This design was run with a modified .lib file in place of the original IHP SG13G2 PDK's. Gate delays, capacitances and power were changed (see the excerpt below), so these are not the results of the original IHP SG13G2. The PDK's .lef, .gds and wire RC files are unchanged.

`config.mk`:
```
export PLATFORM = ihp-sg13g2
export DESIGN_NAME = wrf_fec_loss_emulator
export DESIGN_NICKNAME = d
export VERILOG_FILES = /design/src/rtl/wrf_fec_loss_emulator.sv
export SDC_FILE = /design/constraint.sdc
export NUM_CORES = 1
export LEC_CHECK = 0
export BUFFER_PORTS_ARGS = -buffer_cell sg13g2_buf_2
export CAP_MARGIN = 15
export CORE_MARGIN = 35
export CORE_UTILIZATION = 45
export DETAILED_ROUTE_END_ITERATION = 10
export LIB_FILES = /design/modified/sg13g2_stdcell_typ_1p20V_25C.lib
export PLACE_DENSITY_LB_ADDON = 0.1
export REMOVE_ABC_BUFFERS = 1
export SLEW_MARGIN = 20
export SYNTH_ARGS = -nofsm -noshare
export SYNTH_HDL_FRONTEND = slang
export SYNTH_SLANG_ARGS = --single-unit
export TNS_END_PERCENT = 30
```
`constraint.sdc`:
```
create_clock -name clk_i -period 6.1 [get_ports clk_i]
set_clock_uncertainty 0.1 [all_clocks]
set_input_delay 1.22 -clock clk_i [delete_from_list [all_inputs] [get_ports clk_i]]
set_output_delay 1.22 -clock clk_i [all_outputs]
set_load 0.02 [all_outputs]
```
`src/rtl/wrf_fec_loss_emulator.sv`:
```
// Frame-loss emulator between the FEC encoder and the fabric loopback: deletes
// chosen frames of each 4-frame group by per-index mask or LFSR threshold.
module wrf_fec_loss_emulator #(
   parameter logic [15:0] g_lfsr_init = 16'hACE1
) (
   input  logic        clk_i,
   input  logic        rst_n_i,
   // fabric sink (from encoder)
   input  logic        snk_cyc,
   input  logic        snk_stb,
   input  logic        snk_we,
   input  logic [1:0]  snk_sel,
   input  logic [1:0]  snk_adr,
   input  logic [15:0] snk_dat,
   output logic        snk_ack,
   output logic        snk_stall,
   // fabric source (toward loopback)
   output logic        src_cyc,
   output logic        src_stb,
   output logic        src_we,
   output logic [1:0]  src_sel,
   output logic [1:0]  src_adr,
   output logic [15:0] src_dat,
   input  logic        src_ack,
   input  logic        src_stall,
   // configuration slave
   input  logic        wb_cyc,
   input  logic        wb_stb,
   input  logic        wb_we,
   input  logic [3:0]  wb_sel,
   input  logic [31:0] wb_adr,
   input  logic [31:0] wb_dat_i,
   output logic [31:0] wb_dat_o,
   output logic        wb_ack,
   output logic        wb_stall
);

   localparam int unsigned CNT_W  = 32;
   localparam int unsigned LFSR_W = 16;
   localparam int unsigned GRP_W  = 2;
   localparam logic [CNT_W-1:0] CNT_MAX = '1;

   typedef enum logic [1:0] {
      ST_IDLE = 2'd0,
      ST_FWD  = 2'd1,
      ST_DROP = 2'd2
   } state_t;

   state_t              r_state;
   logic                r_prev_cyc;
   logic                r_drop_ack;
   logic                r_en;
   logic                r_mode;
   logic [3:0]          r_shadow;
   logic [3:0]          r_mask;
   logic [LFSR_W-1:0]   r_thresh;
   logic [LFSR_W-1:0]   r_lfsr;
   logic [CNT_W-1:0]    r_frames_in;
   logic [CNT_W-1:0]    r_frames_drop;
   logic [GRP_W-1:0]    r_gidx;
   logic                r_wb_ack;
   logic [31:0]         r_wb_dat;

   logic                w_start;
   logic                w_end;
   logic [3:0]          w_mask_eff;
   logic                w_drop;
   logic                w_pass;
   logic                w_dropping;
   logic [LFSR_W-1:0]   w_lfsr_next;
   logic                w_wb_req;
   logic                w_wb_wr;
   logic [2:0]          w_wb_idx;
   logic                w_ctrl_wr;
   logic                w_cnt_clr;
   logic                w_grp_rst;
   logic [31:0]         w_rd_dat;
   logic                w_unused_wb;

   // Frame boundaries; r_prev_cyc resets high so a frame still in flight at
   // reset release is not mistaken for a new frame start.
   assign w_start    = snk_cyc & ~r_prev_cyc & (r_state == ST_IDLE);
   assign w_end      = ~snk_cyc & (r_state != ST_IDLE);

   // At an index-0 start the shadow mask becomes active in that same cycle.
   assign w_mask_eff = (r_gidx == GRP_W'(0)) ? r_shadow : r_mask;
   assign w_drop     = r_en & (r_mode ? (r_lfsr < r_thresh) : w_mask_eff[r_gidx]);

   assign w_pass     = (r_state == ST_FWD)  | (w_start & ~w_drop);
   assign w_dropping = (r_state == ST_DROP) | (w_start &  w_drop);

   assign w_lfsr_next = {r_lfsr[0] ^ r_lfsr[2] ^ r_lfsr[3] ^ r_lfsr[5], r_lfsr[LFSR_W-1:1]};

   assign w_wb_req  = wb_cyc & wb_stb;
   assign w_wb_wr   = w_wb_req & wb_we;
   assign w_wb_idx  = wb_adr[4:2];
   assign w_ctrl_wr = w_wb_wr & (w_wb_idx == 3'd0);
   assign w_cnt_clr = w_ctrl_wr & wb_dat_i[2];
   assign w_grp_rst = w_ctrl_wr & wb_dat_i[3];

   assign w_unused_wb = ^{wb_sel, wb_adr[31:5], wb_adr[1:0], wb_dat_i[31:16]};

   // Zero-latency forward path; a dropped frame is swallowed and self-acked.
   assign src_cyc   = w_pass & snk_cyc;
   assign src_stb   = w_pass & snk_stb;
   assign src_we    = w_pass & snk_we;
   assign src_sel   = w_pass ? snk_sel : 2'b00;
   assign src_adr   = w_pass ? snk_adr : 2'b00;
   assign src_dat   = w_pass ? snk_dat : 16'h0000;
   assign snk_stall = w_pass & src_stall;
   assign snk_ack   = w_pass ? src_ack : r_drop_ack;

   assign wb_ack    = r_wb_ack;
   assign wb_dat_o  = r_wb_dat;
   assign wb_stall  = 1'b0;

   always_comb begin
      w_rd_dat = '0;
      case (w_wb_idx)
         3'd0:    w_rd_dat = {30'd0, r_mode, r_en};
         3'd1:    w_rd_dat = {28'd0, r_shadow};
         3'd2:    w_rd_dat = {16'd0, r_thresh};
         3'd3:    w_rd_dat = {16'd0, r_lfsr};
         3'd4:    w_rd_dat = r_frames_in;
         3'd5:    w_rd_dat = r_frames_drop;
         3'd6:    w_rd_dat = {30'd0, r_gidx};
         default: w_rd_dat = '0;
      endcase
   end

   // Frame state machine and dropped-frame ack
   always_ff @(posedge clk_i or negedge rst_n_i) begin
      if (!rst_n_i) begin
         r_state    <= ST_IDLE;
         r_prev_cyc <= 1'b1;
         r_drop_ack <= 1'b0;
      end else begin
         r_prev_cyc <= snk_cyc;
         r_drop_ack <= w_dropping & snk_cyc & snk_stb;
         if (w_start)
            r_state <= w_drop ? ST_DROP : ST_FWD;
         else if (w_end)
            r_state <= ST_IDLE;
      end
   end

   // Configuration, group index, LFSR and statistics
   always_ff @(posedge clk_i or negedge rst_n_i) begin
      if (!rst_n_i) begin
         r_en          <= 1'b0;
         r_mode        <= 1'b0;
         r_shadow      <= '0;
         r_mask        <= '0;
         r_thresh      <= '0;
         r_lfsr        <= g_lfsr_init;
         r_frames_in   <= '0;
         r_frames_drop <= '0;
         r_gidx        <= '0;
      end else begin
         if (w_ctrl_wr) begin
            r_en   <= wb_dat_i[0];
            r_mode <= wb_dat_i[1];
         end
         if (w_wb_wr && w_wb_idx == 3'd1)
            r_shadow <= wb_dat_i[3:0];
         if (w_wb_wr && w_wb_idx == 3'd2)
            r_thresh <= wb_dat_i[15:0];

         if (w_start && r_gidx == GRP_W'(0))
            r_mask <= r_shadow;

         if (w_wb_wr && w_wb_idx == 3'd3)
            r_lfsr <= (wb_dat_i[15:0] == 16'd0) ? g_lfsr_init : wb_dat_i[15:0];
         else if (w_start)
            r_lfsr <= w_lfsr_next;

         if (w_grp_rst)
            r_gidx <= '0;
         else if (w_end)
            r_gidx <= r_gidx + GRP_W'(1);

         if (w_cnt_clr)
            r_frames_in <= '0;
         else if (w_start && r_frames_in != CNT_MAX)
            r_frames_in <= r_frames_in + CNT_W'(1);

         if (w_cnt_clr)
            r_frames_drop <= '0;
         else if (w_start && w_drop && r_frames_drop != CNT_MAX)
            r_frames_drop <= r_frames_drop + CNT_W'(1);
      end
   end

   // Wishbone slave: single-cycle ack, read data captured with the request
   always_ff @(posedge clk_i or negedge rst_n_i) begin
      if (!rst_n_i) begin
         r_wb_ack <= 1'b0;
         r_wb_dat <= '0;
      end else begin
         r_wb_ack <= w_wb_req;
         r_wb_dat <= (w_wb_req & ~wb_we) ? w_rd_dat : '0;
      end
   end

endmodule

```
`ihp-sg13g2_excerpts/config.mk`:
```
# From ihp-sg13g2/config.mk (excerpt)
# A value set with ?= is a default, which the design's own settings replace.
export DONT_USE_CELLS += \
sg13g2_lgcp_1 \
sg13g2_sighold \
sg13g2_slgcp_1 \
sg13g2_dfrbp_2
export MIN_ROUTING_LAYER    ?= Metal2
export MAX_ROUTING_LAYER    ?= Metal5
```
`ihp-sg13g2_excerpts/tech.lef`:
```
# From ihp-sg13g2/lef/sg13g2_tech.lef (excerpt)
LAYER Metal1
  TYPE ROUTING ;
  DIRECTION HORIZONTAL ;
  PITCH 0.42 ;
  WIDTH 0.16 ;
END Metal1
LAYER Metal2
  TYPE ROUTING ;
  DIRECTION VERTICAL ;
  PITCH 0.48 ;
  WIDTH 0.20 ;
END Metal2
LAYER Metal3
  TYPE ROUTING ;
  DIRECTION HORIZONTAL ;
  PITCH 0.42 ;
  WIDTH 0.20 ;
END Metal3
LAYER Metal4
  TYPE ROUTING ;
  DIRECTION VERTICAL ;
  PITCH 0.48 ;
  WIDTH 0.20 ;
END Metal4
LAYER Metal5
  TYPE ROUTING ;
  DIRECTION HORIZONTAL ;
  PITCH 0.42 ;
  WIDTH 0.20 ;
END Metal5
# From ihp-sg13g2/lef/sg13g2_stdcell.lef (excerpt)
SITE CoreSite
  CLASS CORE ;
  SIZE 0.48 BY 3.78 ;
END CoreSite
```
`ihp-sg13g2_excerpts/setRC.tcl`:
```
# From ihp-sg13g2/setRC.tcl (excerpt)
# Resistance in kohm and capacitance in pF, per um of wire. Final timing uses extracted values instead.
set_layer_rc -layer Metal2 -resistance 2.53519E-03 -capacitance 1.69121E-04
set_layer_rc -layer Metal3 -resistance 1.54329E-03 -capacitance 1.82832E-04
set_layer_rc -layer Metal4 -resistance 6.31424E-04 -capacitance 1.66454E-04
set_layer_rc -layer Metal5 -resistance 6.84051E-04 -capacitance 8.57431E-05
set_wire_rc -signal -resistance 2.07259E-03 -capacitance 1.73072E-04
set_wire_rc -clock -resistance 2.48603E-03 -capacitance 1.44812E-04
```
`ihp-sg13g2_excerpts/modified/cells.lib`:
```
/* modified .lib: these are not the original PDK's values */
/* Excerpt of the modified library that the flow read. It holds, for a selection of cell families,
   the type with the most instances after synthesis of the first run. Some cells of the worst setup
   path after synthesis of the first run are included. Some of that path's arcs have their delay
   table, with only the index points near the path's slews and loads. Further tables are examples,
   with their first few index points only. Other cells, attributes and tables are omitted. */
/* /design/modified/sg13g2_stdcell_typ_1p20V_25C.lib (modified) */
library (sg13g2_stdcell_typ_1p20V_25C) {
  delay_model : table_lookup;
  capacitive_load_unit (1,pf);
  leakage_power_unit : "1pW";
  time_unit : "1ns";
  voltage_unit : "1V";
  input_threshold_pct_fall : 50;
  input_threshold_pct_rise : 50;
  nom_voltage : 1.2;
  output_threshold_pct_fall : 50;
  output_threshold_pct_rise : 50;
  slew_lower_threshold_pct_fall : 20;
  slew_lower_threshold_pct_rise : 20;
  slew_upper_threshold_pct_fall : 80;
  slew_upper_threshold_pct_rise : 80;
  power_lut_template (POWER_7x7ds1) {
    variable_1 : input_transition_time;
    variable_2 : total_output_net_capacitance;
  }
  lu_table_template (TIMING_DELAY_7x7ds1) {
    variable_1 : input_net_transition;
    variable_2 : total_output_net_capacitance;
  }
  power_lut_template (passive_POWER_7x1ds1) {
    variable_1 : input_transition_time;
  }
  cell (sg13g2_a21oi_1) {
    area : 9.072;
    cell_leakage_power : 227.809;
    pin (Y) {
      direction : "output";
      function : "!((A1*A2)+B1)";
      max_capacitance : 0.3;
      timing () {
        related_pin : "A1";
        timing_sense : negative_unate;
        timing_type : combinational;
        cell_rise (TIMING_DELAY_7x7ds1) {
          index_1 ("0.0186, 0.0966");
          index_2 ("0.001, 0.0234, 0.039");
          values ( \
            "0.055354, 0.21087, 0.317108", \
            "0.0857244, 0.249171, 0.35591" \
          );
        }
      }
    }
    pin (A1) {
      direction : "input";
      capacitance : 0.00418935;
    }
    pin (A2) {
      direction : "input";
      capacitance : 0.00423879;
    }
    pin (B1) {
      direction : "input";
      capacitance : 0.00400082;
    }
  }
  cell (sg13g2_and2_1) {
    area : 9.072;
    cell_leakage_power : 166.508;
    pin (X) {
      direction : "output";
      function : "(A*B)";
      max_capacitance : 0.3;
      timing () {
        related_pin : "B";
        timing_sense : positive_unate;
        timing_type : combinational;
        cell_rise (TIMING_DELAY_7x7ds1) {
          index_1 ("0.0966, 0.174");
          index_2 ("0.001, 0.0234, 0.039");
          values ( \
            "0.15878, 0.267406, 0.335494", \
            "0.191662, 0.302156, 0.370333" \
          );
        }
      }
    }
    pin (A) {
      direction : "input";
      capacitance : 0.00261884;
    }
    pin (B) {
      direction : "input";
      capacitance : 0.0026122;
    }
  }
  cell (sg13g2_buf_1) {
    area : 7.2576;
    cell_leakage_power : 196.364;
    pin (X) {
      direction : "output";
      function : "A";
      max_capacitance : 0.3;
      timing () {
        related_pin : "A";
        timing_sense : positive_unate;
        timing_type : combinational;
        cell_rise (TIMING_DELAY_7x7ds1) {
          index_1 ("0.0186, 0.0966, 0.174, 0.3294");
          index_2 ("0.001, 0.0234, 0.039, 0.0648");
          values ( \
            "0.0656052, 0.152216, 0.209736, 0.304681", \
            "0.109526, 0.196981, 0.254595, 0.349391", \
            "0.137, 0.225428, 0.282933, 0.377888", \
            "0.175439, 0.267569, 0.324966, 0.419492" \
          );
        }
        cell_fall (TIMING_DELAY_7x7ds1) {
          index_1 ("0.0186, 0.0966");
          index_2 ("0.0234, 0.039");
          values ( \
            "0.142416, 0.188462", \
            "0.18762, 0.233752" \
          );
        }
      }
    }
    pin (A) {
      direction : "input";
      capacitance : 0.00217285;
    }
  }
  cell (sg13g2_dfrbpq_1) {
    area : 48.9888;
    cell_leakage_power : 745.353;
    pin (Q) {
      direction : "output";
      function : "IQ";
      max_capacitance : 0.3;
      timing () {
        related_pin : "CLK";
        timing_sense : non_unate;
        timing_type : rising_edge;
        cell_rise (TIMING_DELAY_7x7ds1) {
          index_1 ("0.0186, 0.0966");
          index_2 ("0.001, 0.0234, 0.039");
          values ( \
            "0.178196, 0.252574, 0.301954", \
            "0.221027, 0.29606, 0.345573" \
          );
        }
      }
    }
    pin (CLK) {
      direction : "input";
      capacitance : 0.00384986;
      internal_power () {
        rise_power (passive_POWER_7x1ds1) {
          index_1 ("0.0186, 0.0966");
          values ( \
            "0.013919, 0.0134322" \
          );
        }
      }
    }
    pin (D) {
      direction : "input";
      capacitance : 0.00197327;
    }
    pin (RESET_B) {
      direction : "input";
      capacitance : 0.00707046;
    }
    ff (IQ,IQN) {
      clear : "RESET_B'";
      clocked_on : "CLK";
      next_state : "D";
    }
  }
  cell (sg13g2_inv_1) {
    area : 5.4432;
    cell_leakage_power : 108.366;
    pin (Y) {
      direction : "output";
      function : "!(A)";
      max_capacitance : 0.3;
      timing () {
        related_pin : "A";
        timing_sense : negative_unate;
        timing_type : combinational;
        cell_rise (TIMING_DELAY_7x7ds1) {
          index_1 ("0.0186, 0.0966");
          index_2 ("0.001, 0.0234, 0.039");
          values ( \
            "0.031464, 0.129892, 0.19605", \
            "0.0609451, 0.19489, 0.263683" \
          );
        }
      }
    }
    pin (A) {
      direction : "input";
      capacitance : 0.00324022;
    }
  }
  cell (sg13g2_mux2_1) {
    area : 18.144;
    cell_leakage_power : 436.02;
    pin (X) {
      direction : "output";
      function : "(!S*A0)+(S*A1)";
      max_capacitance : 0.3;
      timing () {
        related_pin : "A0";
        timing_sense : positive_unate;
        timing_type : combinational;
        cell_rise (TIMING_DELAY_7x7ds1) {
          index_1 ("0.0186, 0.0966, 0.174");
          index_2 ("0.001, 0.0234");
          values ( \
            "0.141528, 0.268037", \
            "0.205147, 0.332252", \
            "0.248439, 0.377144" \
          );
        }
      }
      internal_power () {
        related_pin : "S";
        rise_power (POWER_7x7ds1) {
          index_1 ("0.0186, 0.0966");
          index_2 ("0.001, 0.0234, 0.039");
          values ( \
            "0.0108014, 0.0112543, 0.011287", \
            "0.0106927, 0.0111226, 0.0111921" \
          );
        }
      }
    }
    pin (A0) {
      direction : "input";
      capacitance : 0.00383716;
    }
    pin (A1) {
      direction : "input";
      capacitance : 0.00398076;
    }
    pin (S) {
      direction : "input";
      capacitance : 0.00696943;
    }
  }
  cell (sg13g2_nand2_1) {
    area : 7.2576;
    cell_leakage_power : 114.556;
    pin (Y) {
      direction : "output";
      function : "!(A*B)";
      max_capacitance : 0.3;
    }
    pin (A) {
      direction : "input";
      capacitance : 0.00314566;
    }
    pin (B) {
      direction : "input";
      capacitance : 0.00324615;
    }
  }
  cell (sg13g2_nand3_1) {
    area : 9.072;
    pin (Y) {
      direction : "output";
      function : "!(A*B*C)";
      max_capacitance : 0.3;
      timing () {
        related_pin : "A";
        timing_sense : negative_unate;
        timing_type : combinational;
        cell_fall (TIMING_DELAY_7x7ds1) {
          index_1 ("0.0966, 0.174");
          index_2 ("0.001, 0.0234");
          values ( \
            "0.0721974, 0.225764", \
            "0.0890585, 0.262422" \
          );
        }
      }
    }
    pin (A) {
      direction : "input";
      capacitance : 0.00313895;
    }
    pin (B) {
      direction : "input";
      capacitance : 0.00328034;
    }
    pin (C) {
      direction : "input";
      capacitance : 0.0032473;
    }
  }
  cell (sg13g2_nor2_1) {
    area : 7.2576;
    cell_leakage_power : 106.971;
    pin (Y) {
      direction : "output";
      function : "!(A+B)";
      max_capacitance : 0.3;
      timing () {
        related_pin : "A";
        timing_sense : negative_unate;
        timing_type : combinational;
        cell_rise (TIMING_DELAY_7x7ds1) {
          index_1 ("0.0186, 0.0966, 0.174");
          index_2 ("0.001, 0.0234");
          values ( \
            "0.0587271, 0.242084", \
            "0.0918548, 0.285656", \
            "0.109855, 0.323674" \
          );
        }
      }
      internal_power () {
        related_pin : "B";
        rise_power (POWER_7x7ds1) {
          index_1 ("0.0186, 0.0966, 0.174");
          index_2 ("0.001, 0.0234, 0.039");
          values ( \
            "0.00266232, 0.00316028, 0.00316326", \
            "0.00256289, 0.00285839, 0.00290072", \
            "0.00274655, 0.00283202, 0.00285472" \
          );
        }
      }
    }
    pin (A) {
      direction : "input";
      capacitance : 0.00395288;
    }
    pin (B) {
      direction : "input";
      capacitance : 0.00379478;
    }
  }
  cell (sg13g2_o21ai_1) {
    area : 9.072;
    cell_leakage_power : 129.173;
    pin (Y) {
      direction : "output";
      function : "!((A1+A2)*B1)";
      max_capacitance : 0.3;
      timing () {
        related_pin : "A1";
        timing_sense : negative_unate;
        timing_type : combinational;
        cell_rise (TIMING_DELAY_7x7ds1) {
          index_1 ("0.0186, 0.0966, 0.174, 0.3294");
          index_2 ("0.001, 0.0234");
          values ( \
            "0.0741941, 0.248226", \
            "0.105837, 0.284196", \
            "0.126411, 0.314979", \
            "0.1556, 0.371318" \
          );
        }
      }
    }
    pin (A1) {
      direction : "input";
      capacitance : 0.00374242;
    }
    pin (A2) {
      direction : "input";
      capacitance : 0.00370807;
    }
    pin (B1) {
      direction : "input";
      capacitance : 0.00356269;
    }
  }
  cell (sg13g2_or3_1) {
    area : 12.7008;
    cell_leakage_power : 193.858;
    pin (X) {
      direction : "output";
      function : "(A+B+C)";
      max_capacitance : 0.3;
      timing () {
        related_pin : "A";
        timing_sense : positive_unate;
        timing_type : combinational;
        cell_rise (TIMING_DELAY_7x7ds1) {
          index_1 ("0.0186, 0.0966, 0.174");
          index_2 ("0.001, 0.0234");
          values ( \
            "0.0981257, 0.200939", \
            "0.160272, 0.263685", \
            "0.202523, 0.307596" \
          );
        }
      }
    }
    pin (A) {
      direction : "input";
      capacitance : 0.00264611;
    }
    pin (B) {
      direction : "input";
      capacitance : 0.00257818;
    }
    pin (C) {
      direction : "input";
      capacitance : 0.00245114;
    }
  }
  cell (sg13g2_tielo) {
    area : 7.2576;
    cell_leakage_power : 108.176;
    pin (L_LO) {
      direction : "output";
      function : "0";
    }
  }
  cell (sg13g2_xnor2_1) {
    area : 14.5152;
    cell_leakage_power : 185.029;
    pin (Y) {
      direction : "output";
      function : "!(A^B)";
      max_capacitance : 0.3;
      timing () {
        related_pin : "A";
        timing_sense : non_unate;
        timing_type : combinational;
        cell_rise (TIMING_DELAY_7x7ds1) {
          index_1 ("0.0186, 0.0966, 0.174");
          index_2 ("0.001, 0.0234, 0.039");
          values ( \
            "0.0609236, 0.208785, 0.309509", \
            "0.0917703, 0.244813, 0.345944", \
            "0.110933, 0.275931, 0.377936" \
          );
        }
      }
    }
    pin (A) {
      direction : "input";
      capacitance : 0.00517205;
    }
    pin (B) {
      direction : "input";
      capacitance : 0.00468125;
    }
  }
}
```
Results with the modified .lib:
# --- Word-level counts from Yosys, hierarchy flattened ---
# Index checks and enable logic that the tools add are counted.
word_totals:
  out_inout_bits: 59
  wordCells: 95
  reg_bits: 145
  inputBits: 98
classes:
  n_eq_ne: 10
  n_reduce_logical: 17
  n_mux: 22
  order_cmp: 2
  addsub: 3
  bitwise: 27
op_table:
  columns: ["op", "n"]
  rows:
  - ["32-bit one-hot mux with 7 select lines", 1]
  - ["32-bit 2-to-1 mux", 5]
  - ["32-bit by 1-bit adder with 32-bit output (second input constant)", 2]
  - ["16-bit 2-to-1 mux", 4]
  - ["32-bit != test (second input constant)", 2]
  - ["1-bit bitwise AND", 18]
  - ["16-bit logical NOT", 1]
  - ["16-bit less-than comparator", 1]
  - ["2-bit 2-to-1 mux", 7]
  - ["2-bit nonzero test", 6]
  - ["3-bit equality test (second input constant)", 3]
  - ["1-bit logical AND", 7]
  - ["3-bit by 2-bit equality test with 1-bit output (second input constant)", 2]
  - ["2-bit logical NOT", 2]
  - ["4-bit 2-to-1 mux", 1]
  - ["1-bit NOT", 4]
  - ["3-bit by 1-bit equality test with 1-bit output (second input constant)", 1]
  - ["3-bit logical NOT", 1]
  - ["2-bit by 3-bit less-than comparator with 1-bit output (second input constant)", 1]
  - ["1-bit 2-to-1 mux", 3]
  - ["1-bit XOR", 3]
  - ["2-bit by 1-bit adder with 2-bit output (second input constant)", 1]
  - ["1-bit binary-select mux with 2-bit select", 1]
  - ["2-bit by 1-bit equality test with 1-bit output (second input constant)", 1]
  - ["other kinds (2)", 3]

# --- Logic depth before layout (Yosys ltp) ---
# Gate-level depths: netlist of the first run.
depth:
  depth_word: 10
  mapped_depth: 12
  mapped_depth_nobuf: 8

# --- Worst setup path after synthesis of the first run ---
# No wires, ideal clock.
synth_path:
  path_type: "input -> output"
  from: "input port snk_cyc"
  to: "output port src_adr[0]"
  path_buffers: 4
  t_arrival_ns: 2.433
  setup_slack_ns: 2.347
  cell_stages: 7
  path_cell_list: "buf_1 -> nand3_1 -> buf_1 -> o21ai_1 -> buf_1 -> buf_1 -> and2_1"
synth_between:
  elab_chain_cells: 5
synth_lines:
  columns: ["item", "line", "text"]
  rows:
  - ["start, declared", "9", "input logic snk_cyc,"]
  - ["1-bit bitwise AND (2 in a row)", "82", "assign w_start = snk_cyc & ~r_prev_cyc & (r_state == ST_IDLE);"]
  - ["1-bit bitwise AND", "89", "assign w_pass = (r_state == ST_FWD) | (w_start & ~w_drop);"]
  - ["1-bit bitwise OR", "89", null]
  - ["2-bit 2-to-1 mux", "108", "assign src_adr = w_pass ? snk_adr : 2'b00;"]
  - ["end, declared", "22", "output logic [1:0] src_adr,"]
# Every way passes these cells.

# --- Final worst setup path of the first run ---
layout_path:
  from: "register r_lfsr[8]"
  to: "output port src_dat[15]"
layout_between:
  elab_chain_cells: 7
layout_lines:
  columns: ["item", "line", "text"]
  rows:
  - ["start, declared", "57", "logic [LFSR_W-1:0] r_lfsr;"]
  - ["start signal, assigned", "155", "r_lfsr <= g_lfsr_init;"]
  - ["start signal, assigned", "173", "r_lfsr <= (wb_dat_i[15:0] == 16'd0) ? g_lfsr_init : wb_dat_i[15:0];"]
  - ["start signal, assigned", "175", "r_lfsr <= w_lfsr_next;"]
  - ["16-bit less-than comparator", "87", "assign w_drop = r_en & (r_mode ? (r_lfsr < r_thresh) : w_mask_eff[r_gidx]);"]
  - ["1-bit 2-to-1 mux", "87", null]
  - ["1-bit bitwise AND", "87", null]
  - ["1-bit NOT", "89", null]
  - ["1-bit bitwise AND", "89", null]
  - ["1-bit bitwise OR", "89", null]
  - ["16-bit 2-to-1 mux", "109", "assign src_dat = w_pass ? snk_dat : 16'h0000;"]
  - ["end, declared", "23", "output logic [15:0] src_dat,"]
# Every way passes these cells.

# --- Use of the excerpt's cells after synthesis of the first run ---
synth_cell_usage:
  columns: ["cell", "n", "total_area_um2"]
  rows:
  - ["dfrbpq_1", 144, 7054.4]
  - ["nor2_1", 85, 616.9]
  - ["nand2_1", 64, 464.5]
  - ["o21ai_1", 57, 517.1]
  - ["a21oi_1", 52, 471.7]
  - ["mux2_1", 41, 743.9]
  - ["and2_1", 41, 372.0]
  - ["buf_1", 40, 290.3]
  - ["inv_1", 32, 174.2]
  - ["nand3_1", 20, 181.4]
  - ["or3_1", 19, 241.3]
  - ["xnor2_1", 18, 261.3]
  - ["tielo", 1, 7.3]
  - ["types not in the excerpt (21)", 192, 2340.7]
  - ["all cells", 806, 13737.0]

# --- Cell delays on the worst setup path before layout of the first run ---
# No wires, ideal clock.
synth_launch:
  path_type: "input -> output"
  port_arrival_ns: 1.2200
synth_path_arcs:
  columns: ["cell", "arc", "edges", "input_slew_ns", "fanout", "output_load_pF", "arc_delay_ns"]
  rows:
  - ["buf_1", "A -> X", "rise -> rise", 0.0000, 7, 0.0220, 0.1361]
  - ["nand3_1", "A -> Y", "rise -> fall", 0.1293, 1, 0.0021, 0.0876]
  - ["buf_1", "A -> X", "fall -> fall", 0.0648, 9, 0.0292, 0.1864]
  - ["o21ai_1", "A1 -> Y", "fall -> rise", 0.1286, 1, 0.0022, 0.1241]
  - ["buf_1", "A -> X", "rise -> rise", 0.0763, 7, 0.0221, 0.1803]
  - ["buf_1", "A -> X", "rise -> rise", 0.1306, 10, 0.0267, 0.2215]
  - ["and2_1", "B -> X", "rise -> rise", 0.1550, 1, 0.0200, 0.2769]
synth_path_end:
  t_arrival_ns: 2.4331
  t_required_ns: 4.7800
  setup_slack_ns: 2.3469

Results with the modified .lib:
==> run_summary.xml, run 1 <==
<?xml version="1.0" encoding="UTF-8"?>
<metrics>
  <group name="status">
    <metric name="outcome" unit="">finished with violations</metric>
    <metric name="failed_checks" unit="">fanout limit</metric>
  </group>
  <group name="synthesis">
    <metric name="synthesis.area_per_instance" unit="sq um">17.0</metric>
    <metric name="synth-main-ff-cell" unit="">sg13g2_dfrbpq_1</metric>
    <metric name="post-synth-top-area-fraction" unit="%">51.4</metric>
    <metric name="yosys-top-cells-area" unit="">sg13g2_dfrbpq_1 (51%), sg13g2_mux2_1 (5.4%), sg13g2_nor2_1 (4.5%)</metric>
    <metric name="synth_comb_area_leader" unit="">simple AND/OR/NAND/NOR gates</metric>
    <metric name="yosys_warnings" unit="">1</metric>
    <metric name="synth.top_cells.by_count" unit="">sg13g2_dfrbpq_1 (144), sg13g2_nor2_1 (85), sg13g2_nand2_1 (64)</metric>
    <metric name="synth-seq-area-share" unit="%">51.4</metric>
    <metric name="post_syn_area" unit="sq um">13700</metric>
    <metric name="ys_ff_latch" unit="">144</metric>
    <metric name="synth_compound_area_share" unit="%">11.8</metric>
    <metric name="synth_xor_xnor_area_share" unit="%">3.80</metric>
    <metric name="yosys.area_share.simple" unit="%">21.0</metric>
    <metric name="netlist_instances" unit="">806</metric>
    <metric name="synthDistinctLibCells" unit="">34</metric>
    <metric name="synth_mux_area_share" unit="%">5.97</metric>
    <metric name="yosysTopAreaCell" unit="">sg13g2_dfrbpq_1</metric>
    <metric name="synth_most_common_cell" unit="">sg13g2_dfrbpq_1</metric>
  </group>
  <group name="clocking">
    <metric name="htree_num_levels" unit="">5</metric>
    <metric name="cts_resized" unit="">0</metric>
    <metric name="cts-buffers-inserted" unit="">49</metric>
    <metric name="clock_path_buffers" unit="">3</metric>
    <metric name="cts.hold.buffers_added" unit="">0</metric>
    <metric name="tritoncts" unit="">done</metric>
    <metric name="clk_pin_slew_worst_paths" unit="ps">40</metric>
    <metric name="clock_root_buffer" unit="">sg13g2_buf_8</metric>
    <metric name="clk_latency" unit="ps">510</metric>
    <metric name="cts_num_sinks" unit="">144</metric>
    <metric name="cts_setup_buffers" unit="">0</metric>
  </group>
  <group name="power_and_ir_drop">
    <metric name="power.switching_fraction" unit="%">16.8</metric>
    <metric name="power.leakage" unit="nW">1690</metric>
    <metric name="clkPwrFrac" unit="%">43.1</metric>
    <metric name="internal_power" unit="mW">3.31</metric>
    <metric name="fin_total_pwr" unit="mW">3.98</metric>
    <metric name="seqPwrFrac" unit="%">47.5</metric>
    <metric name="worst_vdd_drop" unit="mV">18.0</metric>
    <metric name="p_per_area" unit="nW/um^2">244</metric>
    <metric name="p_switching" unit="mW">0.669</metric>
    <metric name="combinationalPowerShare" unit="%">9.4</metric>
  </group>
  <group name="setup_path">
    <metric name="critical_path.cell_chain" unit="">inv_1 -&gt; a221oi_1 -&gt; nand4_1 -&gt; a21oi_1 -&gt; nor2_1 -&gt; a21o_1 -&gt; o21ai_1 -&gt; buf_1 -&gt; buf_1 -&gt; and2_1 -&gt; buf_2</metric>
    <metric name="timing.critical_path.arrival" unit="ps">3150</metric>
    <metric name="worstSetupStartpoint" unit="">r_lfsr[8]</metric>
    <metric name="startpoint_type" unit="">flop</metric>
    <metric name="required" unit="ps">4780</metric>
    <metric name="criticalPathCategory" unit="">flop to output port</metric>
    <metric name="crit_path_max_fanout" unit="">8</metric>
    <metric name="path_depth" unit="">11</metric>
    <metric name="worst_r2r_startpoint" unit="">r_frames_drop[0]</metric>
    <metric name="cp_slowest_stage_delay" unit="ps">340</metric>
    <metric name="worstSetupEndpointType" unit="">output port</metric>
    <metric name="worst_r2r_path_depth" unit="">10</metric>
    <metric name="timing.critical_path.slowest_stage_cell" unit="">sg13g2_a221oi_1</metric>
    <metric name="crit_family" unit="">compound AO/OA/AOI/OAI gates</metric>
    <metric name="cp_dominant_cell_by_count" unit="">sg13g2_buf_1</metric>
    <metric name="crit_buf_inv" unit="">4</metric>
  </group>
  <group name="sta">
    <metric name="max_freq" unit="MHz">224</metric>
    <metric name="setup_viol" unit="">0</metric>
    <metric name="least_margin_pin_slew" unit="ps">1280</metric>
    <metric name="unrepaired_setup_endpoints_after_global_routing" unit="">false</metric>
    <metric name="finalHoldWorstSlack" unit="ps">274</metric>
    <metric name="max_fanout_violation_count" unit="">1</metric>
    <metric name="timing_max_transition_violations_final" unit="">0</metric>
    <metric name="finalWorstSetupSlack" unit="ps">1630</metric>
    <metric name="timing.final.crit_period" unit="ps">4470</metric>
    <metric name="fin_tns_setup" unit="ps">0</metric>
    <metric name="max_slew_margin" unit="%">49.0</metric>
    <metric name="post-route-period-util" unit="%">73.2</metric>
    <metric name="final_hold_vios" unit="">0</metric>
  </group>
  <group name="floorplan">
    <metric name="tapcell.inserted" unit="">0</metric>
    <metric name="initial_utilization" unit="%">46.4</metric>
    <metric name="ioPinCount" unit="">157</metric>
    <metric name="placement_rows" unit="">45</metric>
    <metric name="dieArea" unit="sq um">59900</metric>
    <metric name="core_area" unit="sq um">29600</metric>
    <metric name="die-height" unit="um">245</metric>
    <metric name="die_w" unit="um">245</metric>
  </group>
  <group name="finish">
    <metric name="area_grow_syn2layout" unit="%">18.5</metric>
    <metric name="share_of_cells_above_drive_strength_1" unit="%">18.3</metric>
    <metric name="post-route-util" unit="%">54.9</metric>
    <metric name="nets" unit="">1064</metric>
    <metric name="n_antenna_cell" unit="">0</metric>
  </group>
  <group name="grt">
    <metric name="globalRouteTotalUtil" unit="%">6.82</metric>
    <metric name="grt_pass1_wl" unit="um">46500</metric>
    <metric name="grt_remaining_overflow" unit="">0</metric>
    <metric name="grt_max_degree" unit="">17</metric>
    <metric name="antenna_found_initial" unit="">0</metric>
    <metric name="grt_pass1_vias" unit="">6402</metric>
  </group>
  <group name="placed_design">
    <metric name="replace_congestion" unit="">0.608</metric>
    <metric name="port_bufs" unit="">106</metric>
    <metric name="hpwlAfterDp" unit="um">24100</metric>
    <metric name="worst_slack_at_placement" unit="ps">1710</metric>
  </group>
  <group name="routing">
    <metric name="dr.first_iter.drc_count" unit="">316</metric>
    <metric name="viasPerCell" unit="">6.52</metric>
    <metric name="wl" unit="um">30900</metric>
    <metric name="detail-route-antenna-nets" unit="">0</metric>
    <metric name="total_via_count_after_detailed_routing" unit="">6388</metric>
    <metric name="wl_per_cell" unit="um">31.5</metric>
    <metric name="drc_errors" unit="">0</metric>
    <metric name="first_pass_iters" unit="">4</metric>
  </group>
  <group name="min_path">
    <metric name="worstHoldPathType" unit="">flop to flop</metric>
    <metric name="whs_path_depth" unit="">2</metric>
    <metric name="hold_path_startpoint" unit="">r_state[0]</metric>
  </group>
  <group name="run">
    <metric name="maxCapViolCount" unit="">0</metric>
  </group>
</metrics>
cell families (layout without fill, tap and decap cells):
| logic type | count (synthesis) | after routing |
|---|---|---|
| flops | 144 | 144 |
| buf+inv | 97 | 271 |
| xor+xnor | 36 | 36 |
| compound gates | 164 | 164 |
| simple gates | 321 | 321 |
| mux | 43 | 43 |
| other cells | 1 | 1 |
layer usage:
| metal | wire length, um | up-vias | global-route usage (%) |
|---|---|---|---|
| Metal4 | 967 | 0 | 0 |
| Metal3 | 14500 | 171 | 11.3 |
| Metal2 | 15400 | 2974 | 16.5 |
| Metal1 | - | 3243 | - |
| Metal5 | 0 | - | 0 |
flip-flops by register name, indices dropped and copies added, names as in the netlist:
register,cells
r_drop_ack,1
r_en,1
r_frames_drop,32
r_frames_in,32
r_gidx,2
r_lfsr,16
r_mask,3
r_mode,1
r_prev_cyc,1
r_shadow,4
r_state,2
r_thresh,16
wb_ack,1
wb_dat_o,32
worst reg2reg max path, stage delays in order, from the launching register on:
cell and delay, ps:
sg13g2_dfrbpq_1 270, sg13g2_and3_1 400, sg13g2_nand4_1 370, sg13g2_or4_1 430, sg13g2_nor2_1 160, sg13g2_nor4_2 140, sg13g2_o21ai_1 200, sg13g2_buf_1 320
sg13g2_buf_1 300, sg13g2_or3_1 210, sg13g2_a21oi_1 90
power by group through the flow:
stage | registers [mW] | clock network, mW | logic, mW
6_report | 1.89 | 1.71 | 0.374
5_1_grt | 1.90 | 1.77 | 0.408
4_1_cts | 1.89 | 1.72 | 0.373
3_5_place_dp | 1.91 | 0 | 0.372
3_3_place_gp | 1.91 | 0 | 0.367
2_1_floorplan | 1.88 | 0 | 0.247
placed cells by master (no fill, tap or decap), types with 5 or more instances in the layout:
master,netlist,routed
sg13g2_nor2b_1,6,6
sg13g2_or2_1,8,8
sg13g2_nor4_1,11,11
sg13g2_nor2_1,85,85
sg13g2_xor2_1,18,18
sg13g2_xnor2_1,18,18
sg13g2_buf_1,40,67
sg13g2_a22oi_1,44,44
sg13g2_a221oi_1,9,9
sg13g2_or3_1,19,19
sg13g2_o21ai_1,57,57
sg13g2_and3_1,5,5
sg13g2_nand3_1,20,20
sg13g2_nand2_1,64,64
sg13g2_buf_2,13,107
sg13g2_inv_1,32,32
sg13g2_nor3_1,19,19
sg13g2_nand2b_1,10,10
sg13g2_buf_16,0,16
sg13g2_dfrbpq_1,144,144
sg13g2_and2_1,41,41
sg13g2_nand4_1,16,16
sg13g2_and4_1,9,9
sg13g2_buf_8,8,33
sg13g2_mux2_1,41,41
sg13g2_buf_4,4,16
sg13g2_a21oi_1,52,52
layout make-up:
type | instances | area, sq um
clock buffer | 65 | 1740
fill | 1616 | 13400
inverter | 32 | 174
multi-input combinational | 564 | 5850
sequential | 144 | 7050
tie | 1 | 7.26
timing repair buffer | 174 | 1460
final timing paths:
check	to	slack, ps
worst max-delay path	src_dat[15]	1630
worst min-delay path	r_state[0]	270
worst max register to register	r_frames_drop[20]	2980
worst min register to register	r_state[0]	270
max in group asynchronous	r_frames_drop[27]	3530
min in group asynchronous	r_thresh[1]	870
metrics by stage:
stage	area, sq um	cells
6_report	16300	980
5_1_grt	16300	980
3_3_place_gp	14500	915
2_1_floorplan	13100	741
4_1_cts	16300	980
3_5_place_dp	14500	915
No activity file was read; power rests on OpenSTA's default activity.
==> run 2, diff against run 1 <==
==> constraint.sdc (replaced) <==
create_clock -name clk_i -period 4.2 [get_ports clk_i]
set_clock_uncertainty 0.1 [all_clocks]
set_input_delay 0.84 -clock clk_i [delete_from_list [all_inputs] [get_ports clk_i]]
set_output_delay 0.84 -clock clk_i [all_outputs]
set_load 0.02 [all_outputs]
Results with the modified .lib:
==> run 2 against run 1 <==
  * The run still ends with fanout limit unresolved
  * Via count down 0.23%
  * Sequential share of layout area down 0.23 points
  * Global-route usage up 0.081 points
  * Final area up 0.54%
  * First-iteration DRC count up 5.4%
  * Critical path type unchanged
  * Critical endpoint is now src_dat[11]
  * Largest power group unchanged
==> run_summary.xml, run 2 (synthesis gave the netlist of run 1 again) <==
<?xml version="1.0" encoding="UTF-8"?>
<metrics>
  <group name="grt">
    <metric name="grt_pass1_wl" unit="um">47000</metric>
    <metric name="grt.busiest_layer" unit="">Metal2</metric>
    <metric name="grt_remaining_overflow" unit="">0</metric>
    <metric name="globalRouteTotalUtil" unit="%">6.90</metric>
    <metric name="grt_pass1_vias" unit="">6519</metric>
    <metric name="grt_max_degree" unit="">17</metric>
    <metric name="grt_use_metal4" unit="%">0.124</metric>
    <metric name="metal3_usage" unit="%">11.6</metric>
    <metric name="antenna_found_initial" unit="">0</metric>
    <metric name="metal2_usage" unit="%">16.3</metric>
  </group>
  <group name="finish">
    <metric name="area_grow_syn2layout" unit="%">19.1</metric>
    <metric name="post-route-util" unit="%">55.2</metric>
    <metric name="most_frequent_standard_cell_in_the_layout_excluding_fill_and_tap_cells" unit="">sg13g2_dfrbpq_1</metric>
    <metric name="mostFrequentLayoutCells" unit="">sg13g2_dfrbpq_1 (144), sg13g2_buf_2 (112), sg13g2_nor2_1 (85)</metric>
    <metric name="n_antenna_cell" unit="">0</metric>
    <metric name="share_of_cells_above_drive_strength_1" unit="%">18.7</metric>
    <metric name="nets" unit="">1074</metric>
  </group>
  <group name="routing">
    <metric name="wl_per_cell" unit="um">31.9</metric>
    <metric name="total_via_count_after_detailed_routing" unit="">6373</metric>
    <metric name="first_pass_iters" unit="">5</metric>
    <metric name="detail-route-antenna-nets" unit="">0</metric>
    <metric name="wl" unit="um">31500</metric>
    <metric name="drc_errors" unit="">0</metric>
    <metric name="dr.first_iter.drc_count" unit="">333</metric>
    <metric name="viasPerCell" unit="">6.44</metric>
  </group>
  <group name="min_path">
    <metric name="worstHoldPathType" unit="">flop to flop</metric>
  </group>
  <group name="sta">
    <metric name="fin_tns_setup" unit="ps">0</metric>
    <metric name="timing_max_transition_violations_final" unit="">0</metric>
    <metric name="max_fanout_violation_count" unit="">1</metric>
    <metric name="unrepaired_setup_endpoints_after_global_routing" unit="">false</metric>
    <metric name="timing.final.crit_period" unit="ps">3830</metric>
    <metric name="post-route-period-util" unit="%">91.2</metric>
    <metric name="max_freq" unit="MHz">261</metric>
    <metric name="least_margin_pin_slew" unit="ps">889</metric>
    <metric name="final_hold_vios" unit="">0</metric>
    <metric name="setup_viol" unit="">0</metric>
    <metric name="max_slew_margin" unit="%">64.5</metric>
  </group>
  <group name="placed_design">
    <metric name="replace_congestion" unit="">0.608</metric>
    <metric name="port_bufs" unit="">106</metric>
    <metric name="hpwlAfterDp" unit="um">24600</metric>
  </group>
  <group name="run">
    <metric name="maxCapViolCount" unit="">0</metric>
  </group>
  <group name="setup_path">
    <metric name="criticalPathCategory" unit="">flop to output port</metric>
    <metric name="timing.critical_path.arrival" unit="ps">2890</metric>
    <metric name="required" unit="ps">3260</metric>
    <metric name="worstSetupEndpointType" unit="">output port</metric>
    <metric name="crit_family" unit="">compound AO/OA/AOI/OAI gates</metric>
    <metric name="critical_path.cell_chain" unit="">inv_1 -&gt; a221oi_1 -&gt; nand4_1 -&gt; a21oi_2 -&gt; nor2_1 -&gt; a21o_1 -&gt; o21ai_1 -&gt; buf_2 -&gt; buf_1 -&gt; and2_1 -&gt; buf_2</metric>
    <metric name="cp_slowest_stage_delay" unit="ps">320</metric>
    <metric name="cp_dominant_cell_by_count" unit="">sg13g2_buf_2</metric>
    <metric name="timing.critical_path.slowest_stage_cell" unit="">sg13g2_a221oi_1</metric>
    <metric name="crit_buf_inv" unit="">4</metric>
    <metric name="crit_path_max_fanout" unit="">8</metric>
    <metric name="startpoint_type" unit="">flop</metric>
  </group>
  <group name="clocking">
    <metric name="clock_root_buffer" unit="">sg13g2_buf_8</metric>
    <metric name="clock_path_buffers" unit="">3</metric>
    <metric name="tritoncts" unit="">done</metric>
    <metric name="cts-buffers-inserted" unit="">49</metric>
    <metric name="htree_num_levels" unit="">5</metric>
    <metric name="cts_num_sinks" unit="">144</metric>
    <metric name="clk_pin_slew_worst_paths" unit="ps">40</metric>
    <metric name="cts.hold.buffers_added" unit="">0</metric>
    <metric name="clk_latency" unit="ps">520</metric>
  </group>
  <group name="power_and_ir_drop">
    <metric name="internal_power" unit="mW">4.81</metric>
    <metric name="clkPwrFrac" unit="%">42.9</metric>
    <metric name="worst_vdd_drop" unit="mV">4.50</metric>
    <metric name="power.switching_fraction" unit="%">16.8</metric>
    <metric name="power.leakage" unit="nW">1660</metric>
    <metric name="combinationalPowerShare" unit="%">9.6</metric>
    <metric name="p_switching" unit="mW">0.975</metric>
    <metric name="p_per_area" unit="nW/um^2">354</metric>
    <metric name="seqPwrFrac" unit="%">47.5</metric>
  </group>
  <group name="status">
    <metric name="failed_checks" unit="">fanout limit</metric>
    <metric name="outcome" unit="">finished with violations</metric>
  </group>
  <group name="floorplan">
    <metric name="core_area" unit="sq um">29600</metric>
    <metric name="die-height" unit="um">245</metric>
    <metric name="dieArea" unit="sq um">59900</metric>
    <metric name="tapcell.inserted" unit="">0</metric>
    <metric name="ioPinCount" unit="">157</metric>
    <metric name="placement_rows" unit="">45</metric>
    <metric name="die_w" unit="um">245</metric>
    <metric name="initial_utilization" unit="%">46.4</metric>
  </group>
</metrics>
==> run 2: cell types whose count changed in the layout (fill, tap and decap cells not counted) <==
| cell | delta |
|---|---|
| sg13g2_buf_1 | +5 |
| sg13g2_buf_2 | +5 |
| sg13g2_a21oi_1 | -1 |
| sg13g2_a21oi_2 | +1 |
==> run 2: area by class of cell <==
class,count,area (sq um)
fillers,1652,13300
flip-flops and latches,144,7050
repair buffers,184,1540
clock buffers,65,1740
inverters,32,174
multi-input cells,564,5850
tie cells,1,7.26
==> run 2: metal layers <==
layer   share of wire, %  routed length, um
Metal4               2.7                851
Metal2                50              15700
Metal3                47              15000
Metal5                 0                  0
==> run 2: path summary, 6_finish.rpt <==
path	start	end	slack [ps]	depth (start not counted)
max in group asynchronous	rst_n_i	r_frames_in[20]	2330	4
min in group asynchronous	rst_n_i	r_en	570	1
hold reg to reg	r_state[0]	r_state[0]	280	2
setup / recovery	r_lfsr[8]	src_dat[11]	370	11
setup reg to reg	r_frames_drop[19]	r_frames_drop[20]	950	10
hold / removal	r_state[0]	r_state[0]	280	2
==> run 2: per-stage QoR <==
| stage | setup slack (ps) | power (mW) | cells | hold slack (ps) | instance area [sq um] |
|---|---|---|---|---|---|
| detailed placement | 655 | 3.32 | 922 | 267 | 14600 |
| finish | 368 | 5.79 | 990 | 277 | 16400 |
| global route | 132 | 5.94 | 990 | 306 | 16400 |
| CTS | 104 | 5.79 | 987 | 279 | 16300 |
| global placement | 737 | 3.30 | 922 | 253 | 14600 |
| floorplan | 26.4 | 3.09 | 741 | 233 | 13100 |
==> run 2: tightest hold or removal path, delay by kind of cell, from the launching register on <==
family | cells | cell delay (ps)
and+or+nand+nor | 1 | 60
DFF | 1 | 230
AOI/OAI and AO/OA | 1 | 50
==> run 2: power by group through the flow <==
stage | combinational, mW | sequential, mW | clock (mW)
6_report | 0.556 | 2.75 | 2.48
5_1_grt | 0.604 | 2.77 | 2.57
4_1_cts | 0.548 | 2.75 | 2.50
3_5_place_dp | 0.544 | 2.77 | 0
3_3_place_gp | 0.535 | 2.77 | 0
2_1_floorplan | 0.359 | 2.73 | 0
==> run 2: repair_timing <==
| action | CTS | global route |
|---|---|---|
| setup endpoints to repair | 0 | 16 |
| setup buffers | 0 | 3 |
| resized for setup | 0 | 2 |
==> run 3, diff against run 2 <==
==> constraint.sdc (replaced) <==
create_clock -name clk_i -period 4.2 [get_ports clk_i]
set_clock_uncertainty 0.1 [all_clocks]
set_input_delay 0.63 -clock clk_i [delete_from_list [all_inputs] [get_ports clk_i]]
set_output_delay 0.63 -clock clk_i [all_outputs]
set_load 0.02 [all_outputs]
Results with the modified .lib:
==> run 3 against run 2 <==
  * Clock-buffer cell count did not move
  * The run still ends with fanout limit unresolved
  * Hold slack got worse by 50 ps
  * Flip-flop and latch count unchanged
  * Core utilization barely moved
  * Combinational power decreased by 0.9%
  * Via count up 1.5%
  * First-iteration DRC count is 11% lower
  * Total power decreased by 0.11%
  * Register-to-register slack better by 70 ps
  * Die area unchanged
  * Maximum frequency up 1.3%
  * Final cell count is 0.20% lower
==> run_summary.xml, run 3 (synthesis gave the netlist of run 1 again) <==
<?xml version="1.0" encoding="UTF-8"?>
<metrics>
  <group name="routing">
    <metric name="drc_errors" unit="">0</metric>
    <metric name="viasPerCell" unit="">6.55</metric>
    <metric name="detail-route-antenna-nets" unit="">0</metric>
    <metric name="detailroute.wirelength.metal3" unit="um">15000</metric>
    <metric name="first_pass_iters" unit="">4</metric>
    <metric name="total_via_count_after_detailed_routing" unit="">6470</metric>
    <metric name="wl" unit="um">31300</metric>
    <metric name="wl_metal4" unit="um">1050</metric>
    <metric name="wl_per_cell" unit="um">31.7</metric>
    <metric name="metal2_wirelength" unit="um">15300</metric>
    <metric name="dr.first_iter.drc_count" unit="">296</metric>
  </group>
  <group name="grt">
    <metric name="globalRouteTotalUtil" unit="%">6.93</metric>
    <metric name="grt_pass1_wl" unit="um">47200</metric>
    <metric name="grt_max_degree" unit="">17</metric>
    <metric name="grt_pass1_vias" unit="">6611</metric>
    <metric name="grt_remaining_overflow" unit="">0</metric>
    <metric name="antenna_found_initial" unit="">0</metric>
  </group>
  <group name="setup_path">
    <metric name="critical_path.cell_chain" unit="">inv_1 -&gt; a221oi_1 -&gt; nand4_1 -&gt; a21oi_1 -&gt; nor2_1 -&gt; a21o_1 -&gt; o21ai_1 -&gt; buf_2 -&gt; buf_1 -&gt; buf_1 -&gt; and2_1 -&gt; buf_2</metric>
    <metric name="crit_path_max_fanout" unit="">8</metric>
    <metric name="worstSetupEndpointType" unit="">output port</metric>
    <metric name="required" unit="ps">3470</metric>
    <metric name="cp_slowest_stage_delay" unit="ps">300</metric>
    <metric name="crit_buf_inv" unit="">5</metric>
    <metric name="crit_family" unit="">compound AO/OA/AOI/OAI gates</metric>
    <metric name="worstSetupStartpoint" unit="">r_lfsr[8]</metric>
    <metric name="timing.critical_path.arrival" unit="ps">3050</metric>
    <metric name="startpoint_type" unit="">flop</metric>
    <metric name="timing.critical_path.slowest_stage_cell" unit="">sg13g2_a221oi_1</metric>
    <metric name="worst_r2r_startpoint" unit="">r_frames_drop[1]</metric>
    <metric name="criticalPathCategory" unit="">flop to output port</metric>
  </group>
  <group name="placed_design">
    <metric name="replace_congestion" unit="">0.606</metric>
    <metric name="hpwlAfterDp" unit="um">24200</metric>
    <metric name="placed_cells_incl_taps" unit="">918</metric>
    <metric name="port_bufs" unit="">106</metric>
    <metric name="worst_slack_at_placement" unit="ps">784</metric>
  </group>
  <group name="floorplan">
    <metric name="die-height" unit="um">245</metric>
    <metric name="dieArea" unit="sq um">59900</metric>
    <metric name="ioPinCount" unit="">157</metric>
    <metric name="die_w" unit="um">245</metric>
    <metric name="core_area" unit="sq um">29600</metric>
    <metric name="tapcell.inserted" unit="">0</metric>
    <metric name="placement_rows" unit="">45</metric>
    <metric name="initial_utilization" unit="%">46.4</metric>
  </group>
  <group name="sta">
    <metric name="timing_max_transition_violations_final" unit="">0</metric>
    <metric name="max_fanout_violation_count" unit="">1</metric>
    <metric name="unrepaired_setup_endpoints_after_global_routing" unit="">false</metric>
    <metric name="fin_tns_setup" unit="ps">0</metric>
    <metric name="setup_viol" unit="">0</metric>
    <metric name="finalWorstSetupSlack" unit="ps">419</metric>
    <metric name="final_hold_vios" unit="">0</metric>
    <metric name="finalHoldWorstSlack" unit="ps">228</metric>
    <metric name="timing.final.crit_period" unit="ps">3780</metric>
    <metric name="least_margin_pin_slew" unit="ps">1120</metric>
    <metric name="max_freq" unit="MHz">264</metric>
    <metric name="post-route-period-util" unit="%">90.0</metric>
    <metric name="max_slew_margin" unit="%">55.3</metric>
  </group>
  <group name="min_path">
    <metric name="hold_path_startpoint" unit="">wb_dat_i[5]</metric>
    <metric name="worstHoldPathType" unit="">input port to flop</metric>
  </group>
  <group name="clocking">
    <metric name="htree_num_levels" unit="">5</metric>
    <metric name="cts-buffers-inserted" unit="">49</metric>
    <metric name="clock_path_buffers" unit="">3</metric>
    <metric name="cts_resized" unit="">0</metric>
    <metric name="clk_latency" unit="ps">510</metric>
    <metric name="cts_num_sinks" unit="">144</metric>
    <metric name="tritoncts" unit="">done</metric>
    <metric name="clock_root_buffer" unit="">sg13g2_buf_8</metric>
    <metric name="clk_pin_slew_worst_paths" unit="ps">40</metric>
  </group>
  <group name="finish">
    <metric name="nets" unit="">1072</metric>
    <metric name="fill_cells" unit="">1629</metric>
    <metric name="mostFrequentLayoutCells" unit="">sg13g2_dfrbpq_1 (144), sg13g2_buf_2 (115), sg13g2_nor2_1 (85)</metric>
    <metric name="most_frequent_standard_cell_in_the_layout_excluding_fill_and_tap_cells" unit="">sg13g2_dfrbpq_1</metric>
    <metric name="register_area" unit="sq um">7050</metric>
    <metric name="non_filler_cells_final" unit="">988</metric>
    <metric name="post-route-util" unit="%">55.2</metric>
    <metric name="multiInputGateArea" unit="sq um">5850</metric>
    <metric name="n_antenna_cell" unit="">0</metric>
    <metric name="area_grow_syn2layout" unit="%">19.0</metric>
    <metric name="share_of_cells_above_drive_strength_1" unit="%">18.9</metric>
  </group>
  <group name="run">
    <metric name="maxCapViolCount" unit="">0</metric>
  </group>
  <group name="power_and_ir_drop">
    <metric name="worst_vdd_drop" unit="mV">4.69</metric>
    <metric name="power.leakage" unit="nW">1680</metric>
    <metric name="p_per_area" unit="nW/um^2">354</metric>
  </group>
  <group name="status">
    <metric name="outcome" unit="">finished with violations</metric>
    <metric name="failed_checks" unit="">fanout limit</metric>
  </group>
</metrics>
run 3: changes by cell type in the layout (fill, tap and decap cells not counted):
cell	previous run	this run
sg13g2_a21oi_2	1	0
sg13g2_buf_1	72	67
sg13g2_a21oi_1	51	52
sg13g2_buf_2	112	115
run 3: final cells by class:
cell class              instances  share of cell area, %
clock buffers                  65                   10.6
inverters                      32                   1.07
multi-input cells             564                   35.8
flip-flops and latches        144                   43.1
tie cells                       1                 0.0444
repair buffers                182                   9.36
run 3: path summary, 6_finish.rpt:
path / cells after the start / slack [ps] / end
worst max-delay path: 12 / 420 / src_dat[0]
worst min-delay path: 2 / 230 / r_lfsr[5]
worst max register to register: 7 / 1020 / r_frames_drop[20]
worst min register to register: 2 / 300 / r_frames_drop[31]
max in group asynchronous: 4 / 2440 / wb_dat_o[18]
min in group asynchronous: 1 / 380 / r_en
run 3: power breakdown:
part | internal, mW | switching, mW | total [mW]
sequential | 2.61 | 0.136 | 2.75
clock | 1.93 | 0.551 | 2.49
combinational | 0.270 | 0.281 | 0.551
total | 4.81 | 0.968 | 5.78
run 3: repair_timing:
item,4_1_cts,5_1_grt
hold buffers,0,0
endpoints found under the setup margin,0,8
setup buffers,0,5
run 3: per-layer routing:
| metal | GRT usage, % | share of wire, % |
|---|---|---|
| Metal5 | 0 | 0 |
| Metal4 | 0.146 | 3.4 |
| Metal2 | 16.1 | 49 |
| Metal3 | 11.9 | 48 |
run 3: stage by stage:
| step | cell area [sq um] | total power, mW |
|---|---|---|
| 2_1_floorplan | 13100 | 3.09 |
| 3_3_place_gp | 14600 | 3.30 |
| 3_5_place_dp | 14600 | 3.31 |
| 4_1_cts | 16300 | 5.79 |
| 5_1_grt | 16300 | 5.95 |
| 6_report | 16300 | 5.78 |
